## config.mk

```make
export PLATFORM = ihp-sg13g2
export DESIGN_NAME = irq_ctl_flat
export DESIGN_NICKNAME = d
export VERILOG_FILES = /design/src/rtl/irq_ctl_if.sv /design/src/rtl/irq_ctl.sv /design/src/flat_wrapper.sv
export SDC_FILE = /design/constraint.sdc
export NUM_CORES = 1
export LEC_CHECK = 0
export ABC_AREA = 1
export BUFFER_PORTS_ARGS = -buffer_cell sg13g2_buf_2
export CORE_ASPECT_RATIO = 0.8
export CORE_MARGIN = 22
export CORE_UTILIZATION = 52
export DETAILED_ROUTE_END_ITERATION = 10
export PLACE_DENSITY = 0.8
export SLEW_MARGIN = 20
export SYNTH_ARGS = -nofsm -noshare
export SYNTH_HDL_FRONTEND = slang
export SYNTH_SLANG_ARGS = --single-unit
```

## constraint.sdc

```tcl
create_clock -name clk -period 1.1 [get_ports clk]
set_input_delay 0.165 -clock clk [delete_from_list [all_inputs] [get_ports clk]]
set_output_delay 0.165 -clock clk [all_outputs]
set_load 0.005 [all_outputs]
```

## src/rtl/irq_ctl_if.sv

```systemverilog
// Signal bundle between the interrupt controller and its surroundings (sources, mask CSR, core control).
// The master side drives the sources, the mask write and the core handshake. The slave side is irq_ctl.
interface irq_ctl_if #(
  parameter int unsigned NSRC = 8,
  parameter int unsigned CW   = 3
);
  logic [NSRC-1:0] src;
  logic            mask_we;
  logic [NSRC-1:0] mask_wd;
  logic            supervisor;
  logic            take;
  logic            eoi;
  logic            irq;
  logic [CW-1:0]   cause;
  logic            in_service;
  logic [NSRC-1:0] pending;
  logic [NSRC-1:0] mask;

  modport master (
    output src, mask_we, mask_wd, supervisor, take, eoi,
    input  irq, cause, in_service, pending, mask
  );

  modport slave (
    input  src, mask_we, mask_wd, supervisor, take, eoi,
    output irq, cause, in_service, pending, mask
  );
endinterface

```

## src/rtl/irq_ctl.sv

```systemverilog
// Edge-detecting, maskable, fixed-priority interrupt controller.
// Only one handler runs at a time; it is released by eoi.
module irq_ctl #(
  parameter int unsigned NSRC = 8,
  parameter int unsigned CW   = 3
) (
  input  logic      clk,
  input  logic      reset,
  irq_ctl_if.slave  bus
);

  typedef enum logic [1:0] {IDLE, REQ, SERVICE} state_t;

  state_t          state;
  logic [NSRC-1:0] src_q;
  logic [NSRC-1:0] pending_r;
  logic [NSRC-1:0] mask_r;
  logic            irq_r;
  logic            in_service_r;
  logic [CW-1:0]   cause_r;

  logic [NSRC-1:0] rise;
  logic [NSRC-1:0] elig;
  logic [NSRC-1:0] clr;
  logic [CW-1:0]   win;
  logic            any_elig;
  logic            grant;

  assign rise     = bus.src & ~src_q;
  assign elig     = pending_r & mask_r;
  assign any_elig = |elig;
  assign grant    = (state == REQ) && bus.take;

  always_comb begin
    win = '0;
    for (int unsigned i = NSRC; i > 0; i--) begin
      if (elig[i-1]) win = CW'(i-1);
    end
  end

  // The winner is chosen when take arrives, so a late higher-priority edge still wins.
  always_comb begin
    clr = '0;
    if (grant && any_elig) clr[win] = 1'b1;
  end

  always_ff @(posedge clk) begin
    if (reset) begin
      src_q     <= '0;
      pending_r <= '0;
      mask_r    <= '0;
    end else begin
      src_q     <= bus.src;
      // A set in the same cycle as the clear takes precedence.
      pending_r <= (pending_r & ~clr) | rise;
      if (bus.mask_we) mask_r <= bus.mask_wd;
    end
  end

  always_ff @(posedge clk) begin
    if (reset) begin
      state        <= IDLE;
      irq_r        <= 1'b0;
      in_service_r <= 1'b0;
      cause_r      <= '0;
    end else begin
      case (state)
        IDLE: begin
          if (any_elig && !bus.supervisor) begin
            state <= REQ;
            irq_r <= 1'b1;
          end
        end
        REQ: begin
          if (bus.take) begin
            state        <= SERVICE;
            irq_r        <= 1'b0;
            in_service_r <= 1'b1;
            cause_r      <= win;
          end else if (!any_elig || bus.supervisor) begin
            state <= IDLE;
            irq_r <= 1'b0;
          end
        end
        SERVICE: begin
          if (bus.eoi) begin
            state        <= IDLE;
            in_service_r <= 1'b0;
          end
        end
        default: begin
          state        <= IDLE;
          irq_r        <= 1'b0;
          in_service_r <= 1'b0;
        end
      endcase
    end
  end

  assign bus.irq        = irq_r;
  assign bus.in_service = in_service_r;
  assign bus.cause      = cause_r;
  assign bus.pending    = pending_r;
  assign bus.mask       = mask_r;

endmodule

```

## src/flat_wrapper.sv

```systemverilog
// flat-port wrapper written by rule: the top's interface ports become plain ports
module irq_ctl_flat 
#(
  parameter int unsigned NSRC = 8,
  parameter int unsigned CW   = 3
)
  (clk, reset, bus_src, bus_mask_we, bus_mask_wd, bus_supervisor, bus_take, bus_eoi, bus_irq, bus_cause, bus_in_service, bus_pending, bus_mask);
  irq_ctl_if #(.NSRC(NSRC), .CW(CW)) bus_i ();
  input  logic clk;
  input  logic reset;
  input wire logic [$bits(bus_i.src)-1:0] bus_src;
  input wire logic [$bits(bus_i.mask_we)-1:0] bus_mask_we;
  input wire logic [$bits(bus_i.mask_wd)-1:0] bus_mask_wd;
  input wire logic [$bits(bus_i.supervisor)-1:0] bus_supervisor;
  input wire logic [$bits(bus_i.take)-1:0] bus_take;
  input wire logic [$bits(bus_i.eoi)-1:0] bus_eoi;
  output wire logic [$bits(bus_i.irq)-1:0] bus_irq;
  output wire logic [$bits(bus_i.cause)-1:0] bus_cause;
  output wire logic [$bits(bus_i.in_service)-1:0] bus_in_service;
  output wire logic [$bits(bus_i.pending)-1:0] bus_pending;
  output wire logic [$bits(bus_i.mask)-1:0] bus_mask;
  assign bus_i.src = bus_src;
  assign bus_i.mask_we = bus_mask_we;
  assign bus_i.mask_wd = bus_mask_wd;
  assign bus_i.supervisor = bus_supervisor;
  assign bus_i.take = bus_take;
  assign bus_i.eoi = bus_eoi;
  assign bus_irq = bus_i.irq;
  assign bus_cause = bus_i.cause;
  assign bus_in_service = bus_i.in_service;
  assign bus_pending = bus_i.pending;
  assign bus_mask = bus_i.mask;
  irq_ctl #(.NSRC(NSRC), .CW(CW)) u_core (.clk(clk), .reset(reset), .bus(bus_i));
endmodule
```

; ---- Word level (Yosys, flattened, before mapping)
; Cells that the tools add are included.
[totals]
register_bits = 31
in_bits = 22
output_inout_bits = 21
wordCells = 59
[classes]
n_lt_le_gt_ge = 2
n_eq_ne = 6
mux = 23
n_bitwise = 8
reduce_logical = 13
[ops]
columns = cell, n
row1 = 8-bit bitwise AND, 3
row2 = 3-bit 2-to-1 mux, 8
row3 = 8-bit inverter, 2
row4 = 3-bit AND reduction, 3
row5 = 2-bit 2-to-1 mux, 4
row6 = 8-bit 2-to-1 mux, 1
row7 = 8-bit OR, 1
row8 = 8-bit OR reduction, 1
row9 = 1-bit 2-to-1 mux, 6
row10 = 1-bit one-hot mux with 3 select lines, 2
row11 = 2-bit one-hot mux with 3 select lines, 1
row12 = 1-bit logical AND, 4
row13 = 3-bit by 4-bit < comparator with 1-bit output (second input constant), 1
row14 = 2-bit != test (second input constant), 2
row15 = 1-bit demux with 3-bit select, 1
row16 = 3-bit by 1-bit >= comparator with 1-bit output (second input constant), 1
row17 = 3-bit != test (second input constant), 1
row18 = 2-bit by 1-bit equality test with 1-bit output (second input constant), 1
row19 = 2-bit equality test (second input constant), 1
row20 = 1-bit zero test, 2
row21 = 2-bit zero test, 1
row22 = 2-bit by 1-bit != test with 1-bit output (second input constant), 1
row23 = 1-bit inverter, 2
row24 = 2-bit AND reduction, 1
row25 = 1-bit logical OR, 1

; ---- Depth between registers and ports, before layout
; Gate-level depths: netlist of the first run.
[logic_depth]
depth_word = 17
depth_mapped = 12
depth_no_buf = 12

; ---- Least setup slack after synthesis of the first run
; Ideal clock, no wire load.
[synth_timing]
path_kind = flip-flop to flip-flop
startpoint = reg u_core.state[1]
endpoint = reg u_core.pending_r[5] (netlist: u_core.bus.pending[5])
setup_time_ns = 0.119
t_arrival_ns = 0.694
t_required_ns = 0.981
setup_slack_ns = 0.287
stages_incl_launch_ff = 9
n_path_buf = 1
period_less_slack_ns = 0.813
cell_sequence = dfrbpq_1 -> nand3b_1 -> buf_4 -> inv_4 -> nand2_2 -> nor2_2 -> nand3_1 -> nand2_1 -> nand2_1
[synth_between]
elab_chain_cells = 7
[synth_lines]
columns = item, line_no
row1 = from (decl), irq_ctl.sv:14  ; state_t state;
row2 = from (signal assigned), irq_ctl.sv:62  ; state <= IDLE;
row3 = from (signal assigned), irq_ctl.sv:70  ; state <= REQ;
row4 = from (signal assigned), irq_ctl.sv:76  ; state <= SERVICE;
row5 = 2-bit by 1-bit equality test with 1-bit output, irq_ctl.sv:32  ; assign grant = (state == REQ) && bus.take;
row6 = 1-bit logical AND, irq_ctl.sv:32
row7 = 1-bit logical AND, irq_ctl.sv:44  ; if (grant && any_elig) clr[win] = 1'b1;
row8 = 8-bit 2-to-1 mux, irq_ctl.sv:44
row9 = 8-bit inverter, irq_ctl.sv:55  ; pending_r <= (pending_r & ~clr) | rise;
row10 = 8-bit bitwise AND, irq_ctl.sv:55
row11 = 8-bit OR, irq_ctl.sv:55
row12 = to (signal assigned), irq_ctl.sv:55
row13 = to (decl), irq_ctl.sv:16  ; logic [NSRC-1:0] pending_r;
; Every way passes these cells.
; A chain may end at the register's enable or synchronous reset.

; ---- Worst setup path after layout of the first run
; Same ends and word-level chain as after synthesis.

==> implementation parameters, run 1 <==
Parameter                              Value

STA
  Final max-slew violation count    0
  Timing-limited maximum frequency    1.037 GHz
  Ratio of final minimum period to clock period    87.66%
  Final min period    964.3 ps
  Final clock skew    1.960 ps
  Remaining max-slew budget at the tightest pin    92.28%
  Number of max-fanout violations in the final report    0
  Total Negative Setup Slacks    0 ps
  Pin slew with the least headroom to its limit    around 190 ps
  Number of failing setup endpoints in the final timing report    0
  RSZ-0062 raised after global routing    no
  Fin. Hold Viols    0
  Crit path setup slack, layout    135.7 ps

Hold path
  Worst hold path endpoint    u_core.src_q[0]
  Startpoint of the tightest hold check path    bus_src[0]
  Hold depth    2
  Type of the most critical hold path    in2reg

Placement
  Place WS    between 100 and 150 ps
  Buffers added on ports    42
  Detailed-placement wirelength estimate    4050 µm
  Instance area after placement    3264 µm²
  Weighted congestion at the end of routability-driven global placement    ~0.54
  Number of cells in the design after placement    241

Global routing
  GRT Resource Usage Total    5.471%
  Global-route wire length before repair    7927 µm
  Initial antenna violation count    0
  GRT overflow    0
  Maximum number of pins on one net before global-route repair    9
  Number of global-route vias before repair    approximately 1300

Worst setup path
  Setup CP Type    reg2reg
  Cell occurring most often along the worst timing path    sg13g2_nand2_1
  Kind of start point of the critical path    flop
  Worst path top cell family by delay    simple AND/OR/NAND/NOR gates
  R2R cell count    7
  Reg2Reg Setup Slack    140 ps
  Element type at the critical path end    flop
  CP max-delay cell    sg13g2_nand3b_1
  Biggest cell delay along the critical path    220 ps
  Buffers and inverters on the worst path    1
  Reg-to-reg critical path startpoint    u_core.state[1]
  Maximum fanout along the worst path    5
  Endpoint of the most critical register-to-register path    u_core.bus.pending[5]
  Critical path cell sequence    nand3b_1, inv_4, nand2_2, nor2_2, nand3_1, nand2_1, nand2_1
  Signal arrival time at the worst endpoint    1070 ps
  Required time of the critical path    about 1200 ps

Floorplanning
  Die Outline Area    13410 µm²
  Chip width    124.1 µm
  I/O pin count    43
  Site Rows    16
  Height of the die    108.1 µm
  Initial standard-cell utilization of the core    a little under three fifths
  Well Taps    0
  Core area    4819 µm²

Finish
  Non-Filler Cell Area, Final    3400 µm²
  Filler instances    257
  Cell Count, Final, Fillers Out    251
  Most common cell after layout, fill and taps aside    sg13g2_buf_2
  Util after Layout    70.56%
  Antenna Diode Count    0
  Area growth from synthesis to final layout    27.48%
  Most frequent cells in the layout    sg13g2_buf_2 (42), sg13g2_nand2_1 (33), sg13g2_dfrbpq_1 (31), sg13g2_tiehi (31), sg13g2_a21oi_1 (17)
  Final #Nets    274
  Proportion of layout cells with a drive suffix above 1    26.29%

Routing
  Total vias in the final route    1199
  Routed length on Metal3    2332 µm
  DRT antenna net count    0
  Final wirelength    4887 µm
  Average routed wire per standard cell    19.47 µm
  Routed length on Metal2    roughly 2500 µm
  Number of remaining DRC errors    0
  Metal4 layer wire length in the routed design    65 µm
  Number of violations reported at the end of detailed-routing iteration 0    46
  Number of vias per cell after detailed routing    4.777
  Detailed-routing iteration count for the pre-antenna-repair pass    4

CTS
  Max Root-Sink Buffers    2
  Clock buffers created by TritonCTS    9
  Setup repair bufs after CTS    0
  Clock-pin slew on the worst setup and hold paths    ~40 ps
  Hold Buf Count CTS    0
  Clock latency on the worst-skew pair    about 210 ps
  CTS H-tree depth    3
  Sinks on Clock Net    31
  Root Buffer Master    sg13g2_buf_4
  TritonCTS clock tree    built
  Post-cts repair resize count    0

Synth
  Main area contributors after synthesis    sg13g2_dfrbpq_1 (57%), sg13g2_nand2_1 (9.0%), sg13g2_a21oi_1 (5.8%)
  Syn Inst Count    166
  Top cell type by total area after synthesis    sg13g2_dfrbpq_1
  Top-area cell type share of the netlist area    56.94%
  Distinct cells, synth    20
  Per-instance average area after synthesis    16.07 µm²
  Synth warnings    1
  Sequential element share of the synthesized area    56.94%
  Flop and latch count out of synthesis    31
  Summed instance area of the synthesized netlist    approximately 2700 µm²

Power and ir drop
  VDD IR max    between 8 and 9 mV
  Static Leak    ~100 nW
  Sequential fraction of design power    68.1%
  Portion of total power attributed to combinational logic    9.0%
  Net load switching power    0.3947 mW
  Switching share of power    16.43%
  Clock network fraction of design power    a little under a quarter
  Pwr Density    a little over 700 nW/µm²
  Cell-internal power    approximately 2 mW

Run
  Max Cap Violations    0

Run status
  Result of the run    complete, no violations
stage by stage:
stage / hold slack, ps / power [mW]
finish: 110.8 / 2.402
global route: 83.55 / 2.503
CTS: 99.79 / 2.423
detailed placement: 294.3 / 1.868
global placement: 289.7 / 1.862
floorplan: 226.4 / 1.772
final cells by class:
| type | count | area, µm² | area share, % |
|---|---|---|---|
| clock buffer | 9 | 130.6 | 3.842 |
| sequential | 31 | 1519 | 44.66 |
| multi-input combinational | 113 | 988.8 | 29.08 |
| timing repair buffer | 50 | 439.1 | 12.91 |
| inverter | 16 | 92.53 | 2.721 |
| tie | 31 | 225.0 | 6.617 |
| clock inverter | 1 | 5.443 | 0.1601 |
kinds of logic after synthesis:
kind of cell,after synthesis,synth area share [%]
AO/OA/AOI/OAI,30,10.34
buffers and inverters,21,5.714
flip-flops,31,56.94
other,1,0.2721
AND/OR/NAND/NOR,83,26.73
worst max-delay path by stage:
stage	start	end	slack (ps)	depth (start not counted)
after floorplan	u_core.state[1]	u_core.bus.pending[5]	290	8
after global placement	bus_take	u_core.bus.pending[5]	150	8
after detailed placement	u_core.state[1]	u_core.bus.pending[5]	140	7
after CTS	u_core.state[1]	u_core.bus.pending[5]	130	7
after global routing	u_core.bus.mask[7]	u_core.bus.pending[4]	8	12
final	u_core.state[1]	u_core.bus.pending[5]	140	7
state kept, by name, summed over array words and instances (netlist names):
register	count
u_core.state	2
u_core.bus.cause	3
u_core.bus.mask	8
u_core.bus.pending	8
u_core.bus.in_service	1
u_core.bus.irq	1
u_core.src_q	8
cell usage after synthesis:
master / number
sg13g2_inv_1: 15
sg13g2_nor2_1: 5
sg13g2_nand3b_1: 1
sg13g2_nand2b_1: 8
sg13g2_or2_1: 1
sg13g2_nand2_1: 33
sg13g2_buf_2: 1
sg13g2_buf_1: 1
sg13g2_dfrbpq_1: 31
sg13g2_o21ai_1: 12
sg13g2_nor2b_1: 14
sg13g2_tiehi: 1
sg13g2_a21o_1: 1
sg13g2_nand3_1: 6
sg13g2_buf_4: 3
sg13g2_a21oi_1: 17
sg13g2_nor3_1: 1
sg13g2_nor2_2: 4
sg13g2_nand2_2: 10
sg13g2_inv_4: 1
power groups by stage:
stage	Sequential (mW)	Clock (mW)	Combinational, mW
global placement	1.65	0	0.214
CTS	1.64	0.569	0.219
detailed placement	1.65	0	0.218
floorplan	1.64	0	0.129
finish	1.64	0.550	0.217
global route	1.64	0.614	0.248
metal layers:
metal | vias to the layer above | share of wire [%] | track usage (%)
Metal5 | - | 0 | 0
Metal4 | 0 | 1.3 | 0
Metal3 | 14 | 48 | 9.422
Metal2 | 497 | 51 | 12.83
Metal1 | 688 | - | -
Power figures use the tool's default switching activity.
==> run 2: changes to the inputs <==
--- a/config.mk
+++ b/config.mk
@@ -9,9 +9,8 @@
 export BUFFER_PORTS_ARGS = -buffer_cell sg13g2_buf_2
 export CORE_ASPECT_RATIO = 0.8
 export CORE_MARGIN = 22
-export CORE_UTILIZATION = 52
+export CORE_UTILIZATION = 25
 export DETAILED_ROUTE_END_ITERATION = 10
-export PLACE_DENSITY = 0.8
 export SLEW_MARGIN = 20
 export SYNTH_ARGS = -nofsm -noshare
 export SYNTH_HDL_FRONTEND = slang
==> run 2 against run 1 <==
  * Clock skew up 2.5 ps
  * Sequential share of layout area is 0.12 points lower
  * Sequential cell count unchanged
  * Combinational power increased by 3%
  * Critical endpoint is now u_core.bus.irq
  * Fmax up 1.2%
  * Register-to-register slack barely moved
  * Worst setup slack better by 11 ps
  * Count of clock-buffer cells in the layout did not move
  * Non-clock buffer count increased by 1
  * Critical path type unchanged
==> implementation parameters, run 2 (synthesized netlist as in run 1, its figures left out) <==
Parameter                              Value

STA
  Pin slew with the least headroom to its limit    216.3 ps (+22.76 ps)
  Number of failing setup endpoints in the final timing report    0 (unchanged)
  Number of max-fanout violations in the final report    0 (unchanged)
  Final max-slew violation count    0 (unchanged)
  RSZ-0062 raised after global routing    no
  Ratio of final minimum period to clock period    86.63% (-1.0 points)
  Final clock skew    4.508 ps (+2.548 ps)
  Final-layout worst hold slack    99.45 ps (-11.35 ps)
  Remaining max-slew budget at the tightest pin    91.37% (-0.91 points)
  Total Negative Setup Slacks    0 ps (unchanged)
  Fin. Hold Viols    0 (unchanged)
  Final min period    952.9 ps (-11.39 ps)
  Timing-limited maximum frequency    1.049 GHz (+1.2%)

CTS
  Sinks on Clock Net    31 (unchanged)
  Setup repair bufs after CTS    0 (unchanged)
  Clock-pin slew on the worst setup and hold paths    40 ps (about the same)
  Clock latency on the worst-skew pair    220 ps (about the same)
  Max Root-Sink Buffers    2 (unchanged)
  CTS H-tree depth    3 (unchanged)
  Hold Buf Count CTS    0 (unchanged)
  Clock buffers created by TritonCTS    9 (unchanged)
  Post-cts repair resize count    0 (unchanged)
  Root Buffer Master    sg13g2_buf_4
  TritonCTS clock tree    built

Worst setup path
  Required time of the critical path    1200 ps (about the same)
  Worst path top cell family by delay    simple AND/OR/NAND/NOR gates
  Critical path cell sequence    nand2_2, nand2_1, nor2_1, nand2_2, nand2_1, nand2_1, nand3_1, nand2_1, a21oi_1
  Kind of start point of the critical path    flop
  Buffers and inverters on the worst path    0 (-1)
  Cell occurring most often along the worst timing path    sg13g2_nand2_1
  Biggest cell delay along the critical path    220 ps (about the same)
  Reg2Reg Setup Slack    150 ps (about the same)
  Element type at the critical path end    flop
  Setup CP Type    reg2reg
  Signal arrival time at the worst endpoint    1050 ps (-20 ps)
  CP max-delay cell    sg13g2_dfrbpq_1
  Maximum fanout along the worst path    3 (-2)

Routing
  Average routed wire per standard cell    21.56 µm (+11%)
  Total vias in the final route    1187 (-1.0%)
  Number of violations reported at the end of detailed-routing iteration 0    43 (-6.5%)
  DRT antenna net count    0 (unchanged)
  Final wirelength    5432 µm (+11%)
  Detailed-routing iteration count for the pre-antenna-repair pass    4 (unchanged)
  Number of remaining DRC errors    0 (unchanged)
  Number of vias per cell after detailed routing    4.710 (-1.4%)

Global routing
  Initial antenna violation count    0 (unchanged)
  Number of global-route vias before repair    1273 (+0.39%)
  Global-route wire length before repair    8186 µm (+3.3%)
  GRT overflow    0 (unchanged)
  Maximum number of pins on one net before global-route repair    9 (unchanged)
  GRT Resource Usage Total    3.635% (-1.8 points)

Power and ir drop
  Sequential fraction of design power    67.4% (-0.7 points)
  Clock network fraction of design power    23.4% (+0.5 points)
  Portion of total power attributed to combinational logic    9.2% (+0.2 points)
  Pwr Density    710.9 nW/µm² (+0.63%)
  Cell-internal power    2.008 mW (about the same)
  Net load switching power    0.4151 mW (+5.2%)
  Static Leak    449.9 nW (+340%)
  Switching share of power    17.13% (+0.70 points)
  VDD IR max    12.22 mV (+52%)

Finish
  Most common cell after layout, fill and taps aside    sg13g2_buf_2
  Most frequent cells in the layout    sg13g2_buf_2 (43), sg13g2_nand2_1 (33), sg13g2_dfrbpq_1 (31), sg13g2_tiehi (31), sg13g2_a21oi_1 (17)
  Non-Filler Cell Area, Final    3409 µm² (+0.27%)
  Final #Nets    275 (+0.36%)
  Util after Layout    32.62% (-38 points)
  Register Area    1519 µm² (unchanged)
  Antenna Diode Count    0 (unchanged)
  Area growth from synthesis to final layout    27.82%
  Proportion of layout cells with a drive suffix above 1    26.59% (+0.29 points)
  Multi-input gate area    988.8 µm² (unchanged)
  Filler instances    711 (+180%)

Placement
  Weighted congestion at the end of routability-driven global placement    0.5120 (-5.6%)
  Instance area after placement    3273 µm² (+0.28%)
  Detailed-placement wirelength estimate    4664 µm (+15%)
  Buffers added on ports    42 (unchanged)

Floorplanning
  Initial standard-cell utilization of the core    25.52% (-30 points)
  Core area    10450 µm² (+120%)
  Chip width    159.5 µm (+29%)
  Site Rows    24 (+8)
  Height of the die    136.4 µm (+26%)
  Well Taps    0 (unchanged)
  Die Outline Area    21750 µm² (+62%)
  I/O pin count    43 (unchanged)

Hold path
  Type of the most critical hold path    in2reg

Run status
  Result of the run    complete, no violations

Run
  Max Cap Violations    0 (unchanged)
==> run 2: changes by cell type in the layout (fill, tap and decap cells not counted) <==
cell          change
sg13g2_buf_2      +1
==> run 2: path summary, 6_finish.rpt <==
path	startpoint	end	depth (start not counted)
worst min-delay path	bus_src[1]	u_core.src_q[1]	2
worst min register to register	u_core.src_q[4]	u_core.bus.pending[4]	2
worst max-delay path	u_core.bus.pending[7]	u_core.bus.irq	9
worst max register to register	u_core.bus.pending[7]	u_core.bus.irq	9
==> run 2: power groups by stage <==
stage	combinational (mW)	sequential [mW]	clock [mW]
3_3_place_gp	0.222	1.65	0
2_1_floorplan	0.129	1.64	0
4_1_cts	0.227	1.64	0.583
3_5_place_dp	0.227	1.65	0
6_report	0.223	1.63	0.566
5_1_grt	0.253	1.64	0.626
==> run 2: per-layer routing <==
| metal | up-vias | global-route usage [%] | routed length [µm] |
|---|---|---|---|
| Metal5 | - | 0 | 0 |
| Metal3 | 10 | 6.079 | 2550 |
| Metal4 | 0 | 0 | 35 |
| Metal2 | 485 | 8.847 | 2846 |
| Metal1 | 692 | - | - |
==> run 2: area by class of cell <==
| class | count | area share, % |
|---|---|---|
| sequential | 31 | 44.54 |
| multi-input combinational | 113 | 29.00 |
| timing repair buffer | 51 | 13.15 |
| tie | 31 | 6.599 |
| clock buffer | 9 | 3.832 |
| inverter | 16 | 2.714 |
| clock inverter | 1 | 0.1597 |
==> run 2: through the flow <==
stage                     setup WS (ps)  total power [mW]  instances
final                             147.1             2.424        252
after global routing              38.74             2.521        252
after CTS                         135.3             2.447        252
after detailed placement          145.9             1.878        242
after global placement            169.9             1.872        242
after floorplan                   286.5             1.772        196
==> run 3: changes to the inputs <==
--- a/config.mk
+++ b/config.mk
@@ -11,6 +11,7 @@
 export CORE_MARGIN = 22
 export CORE_UTILIZATION = 25
 export DETAILED_ROUTE_END_ITERATION = 10
+export HOLD_SLACK_MARGIN = 0.12
 export SLEW_MARGIN = 20
 export SYNTH_ARGS = -nofsm -noshare
 export SYNTH_HDL_FRONTEND = slang
==> run 3 against run 2 <==
  * Cell count increased by 8.7%
  * Non-clock buffer count increased by 22
  * Register-to-register slack about the same
  * Largest cell class unchanged
  * Routed wire length increased by 3.5%
  * Worst hold slack improved by 28 ps
  * Critical path type is now in2reg
  * Clock power increased by 0.9%
  * Combinational power increased by 22%
  * Critical path depth decreased by 4
==> implementation parameters, run 3 (synthesized netlist as in run 1, its figures left out) <==
Parameter                              Value

Worst setup path
  CP max-delay cell    sg13g2_dlygate4sd3_1
  Reg-to-reg critical path startpoint    u_core.bus.pending[7]
  Setup CP Type    in2reg
  Critical path cell sequence    dlygate4sd3_1, buf_2, o21ai_1, a21oi_1, dlygate4sd3_1
  Kind of start point of the critical path    input port
  Maximum fanout along the worst path    6 (+3)
  Worst path top cell family by delay    buffers and inverters
  Element type at the critical path end    flop
  Signal arrival time at the worst endpoint    1140 ps (+90 ps)
  Biggest cell delay along the critical path    380 ps (+160 ps)
  Required time of the critical path    1210 ps (about the same)
  Cell occurring most often along the worst timing path    sg13g2_dlygate4sd3_1
  First element of the critical path    bus_mask_we
  Buffers and inverters on the worst path    3 (+3)

Routing
  Number of vias per cell after detailed routing    4.602 (-2.3%)
  Metal4 layer wire length in the routed design    35 µm (unchanged)
  Total vias in the final route    1261 (+6.2%)
  Routed length on Metal2    3001 µm (+5.4%)
  Highest metal layer with signal wires    Metal4
  DRT antenna net count    0 (unchanged)
  Final wirelength    5624 µm (+3.5%)
  Detailed-routing iteration count for the pre-antenna-repair pass    4 (unchanged)
  Number of violations reported at the end of detailed-routing iteration 0    42 (-2.3%)
  Number of remaining DRC errors    0 (unchanged)
  Routed length on Metal3    2588 µm (+1.5%)
  Average routed wire per standard cell    20.53 µm (-4.8%)

Finish
  Area growth from synthesis to final layout    41.29%
  Most frequent cells in the layout    sg13g2_buf_2 (43), sg13g2_nand2_1 (33), sg13g2_dfrbpq_1 (31), sg13g2_tiehi (31), sg13g2_dlygate4sd3_1 (22)
  Register Area    1519 µm² (unchanged)
  Antenna Diode Count    0 (unchanged)
  Util after Layout    36.06% (+3.4 points)
  Filler instances    694 (-2.4%)
  Final #Nets    297 (+8.0%)
  Most common cell after layout, fill and taps aside    sg13g2_buf_2
  Multi-input gate area    988.8 µm² (unchanged)
  Non-Filler Cell Area, Final    3769 µm² (+11%)
  Proportion of layout cells with a drive suffix above 1    24.45% (-2.1 points)

STA
  Final min period    1036 ps (+82.99 ps)
  Final max-slew violation count    0 (unchanged)
  Total Negative Setup Slacks    0 ps (unchanged)
  Timing-limited maximum frequency    0.9654 GHz (-8.0%)
  Pin slew with the least headroom to its limit    214.5 ps (-1.783 ps)
  Number of max-fanout violations in the final report    0 (unchanged)
  Ratio of final minimum period to clock period    94.17% (+7.5 points)
  Number of failing setup endpoints in the final timing report    0 (unchanged)
  RSZ-0062 raised after global routing    no
  Final-layout worst hold slack    127.9 ps (+28.43 ps)
  Fin. Hold Viols    0 (unchanged)
  Remaining max-slew budget at the tightest pin    91.45% (about the same)
  Final clock skew    4.111 ps (-0.3970 ps)

Floorplanning
  Well Taps    0 (unchanged)
  Die Outline Area    21750 µm² (unchanged)
  Site Rows    24 (unchanged)
  Chip width    159.5 µm (unchanged)
  I/O pin count    43 (unchanged)
  Core area    10450 µm² (unchanged)
  Initial standard-cell utilization of the core    25.52% (unchanged)
  Height of the die    136.4 µm (unchanged)

Power and ir drop
  Static Leak    434.2 nW (-3.5%)
  Portion of total power attributed to combinational logic    11.0% (+1.8 points)
  Switching share of power    17.17% (+0.048 points)
  Cell-internal power    2.050 mW (+2.1%)
  VDD IR max    10.44 mV (-15%)
  Clock network fraction of design power    23.1% (-0.3 points)
  Net load switching power    0.4252 mW (+2.4%)
  Sequential fraction of design power    66.0% (-1.4 points)
  Pwr Density    657.0 nW/µm² (-7.6%)

Hold path
  Startpoint of the tightest hold check path    reset
  Type of the most critical hold path    in2reg

Placement
  Detailed-placement wirelength estimate    4664 µm (unchanged)
  Buffers added on ports    42 (unchanged)
  Weighted congestion at the end of routability-driven global placement    0.5120 (unchanged)
  Instance area after placement    3273 µm² (unchanged)

Global routing
  GRT Resource Usage Total    3.755% (+0.12 points)
  Maximum number of pins on one net before global-route repair    9 (unchanged)
  Initial antenna violation count    0 (unchanged)
  Number of global-route vias before repair    1372 (+7.8%)
  GRT overflow    0 (unchanged)
  Global-route wire length before repair    8596 µm (+5.0%)

CTS
  Clock-pin slew on the worst setup and hold paths    40 ps (about the same)
  Max Root-Sink Buffers    2 (unchanged)
  Sinks on Clock Net    31 (unchanged)
  CTS H-tree depth    3 (unchanged)
  Setup repair bufs after CTS    0 (unchanged)
  Root Buffer Master    sg13g2_buf_4
  TritonCTS clock tree    built
  Clock buffers created by TritonCTS    9 (unchanged)
  Clock latency on the worst-skew pair    230 ps (about the same)

Run status
  Result of the run    complete, no violations

Run
  Max Cap Violations    0 (unchanged)
[run 3: changes by cell type in the layout (fill, tap and decap cells not counted)]
| cell | before | now |
|---|---|---|
| sg13g2_dlygate4sd3_1 | 0 | 22 |
[run 3: power by group through the flow]
stage	clock (mW)	sequential [mW]	combinational, mW
global route	0.628	1.64	0.305
detailed placement	0	1.65	0.227
global placement	0	1.65	0.222
finish	0.571	1.63	0.271
floorplan	0	1.64	0.129
CTS	0.583	1.64	0.272
[run 3: layout make-up]
class / instances / share of cell area, %
timing repair buffer: 73 / 21.43
sequential: 31 / 40.30
multi-input combinational: 113 / 26.24
clock inverter: 1 / 0.1444
tie: 31 / 5.970
clock buffer: 9 / 3.467
inverter: 16 / 2.455
[run 3: what timing repair did]
item / 4_1_cts / 5_1_grt
hold endpoints to repair: 17 / 2
resized for setup: 0 / 0
hold buffers: 20 / 2
[run 3: worst reg2reg max path, delay by kind of cell, from the launching register on]
kind | cells | stage delay (ps)
AO/OA/AOI/OAI | 1 | 70
flip-flops | 1 | 210
AND/OR/NAND/NOR | 8 | 540
[run 3: stage by stage]
stage	instances	setup slack (ps)	power [mW]
2_1_floorplan	196	286.5	1.772
3_3_place_gp	242	169.9	1.872
3_5_place_dp	242	145.9	1.878
4_1_cts	272	135.3	2.491
5_1_grt	274	30.81	2.574
6_report	274	64.12	2.476
[run 3: worst paths after layout]
path                                         endpoint  slack, ps  cells after the start
worst max register to register         u_core.bus.irq        150                      9
worst min register to register  u_core.bus.pending[4]        300                      2
worst max-delay path               u_core.bus.mask[1]         60                      5
worst min-delay path                  u_core.src_q[7]        130                      2
[run 3: metal layers]
| metal | up-vias | global-route usage (%) |
|---|---|---|
| Metal1 | 736 | - |
| Metal5 | - | 0 |
| Metal4 | 0 | 0 |
| Metal3 | 10 | 6.253 |
| Metal2 | 515 | 9.177 |
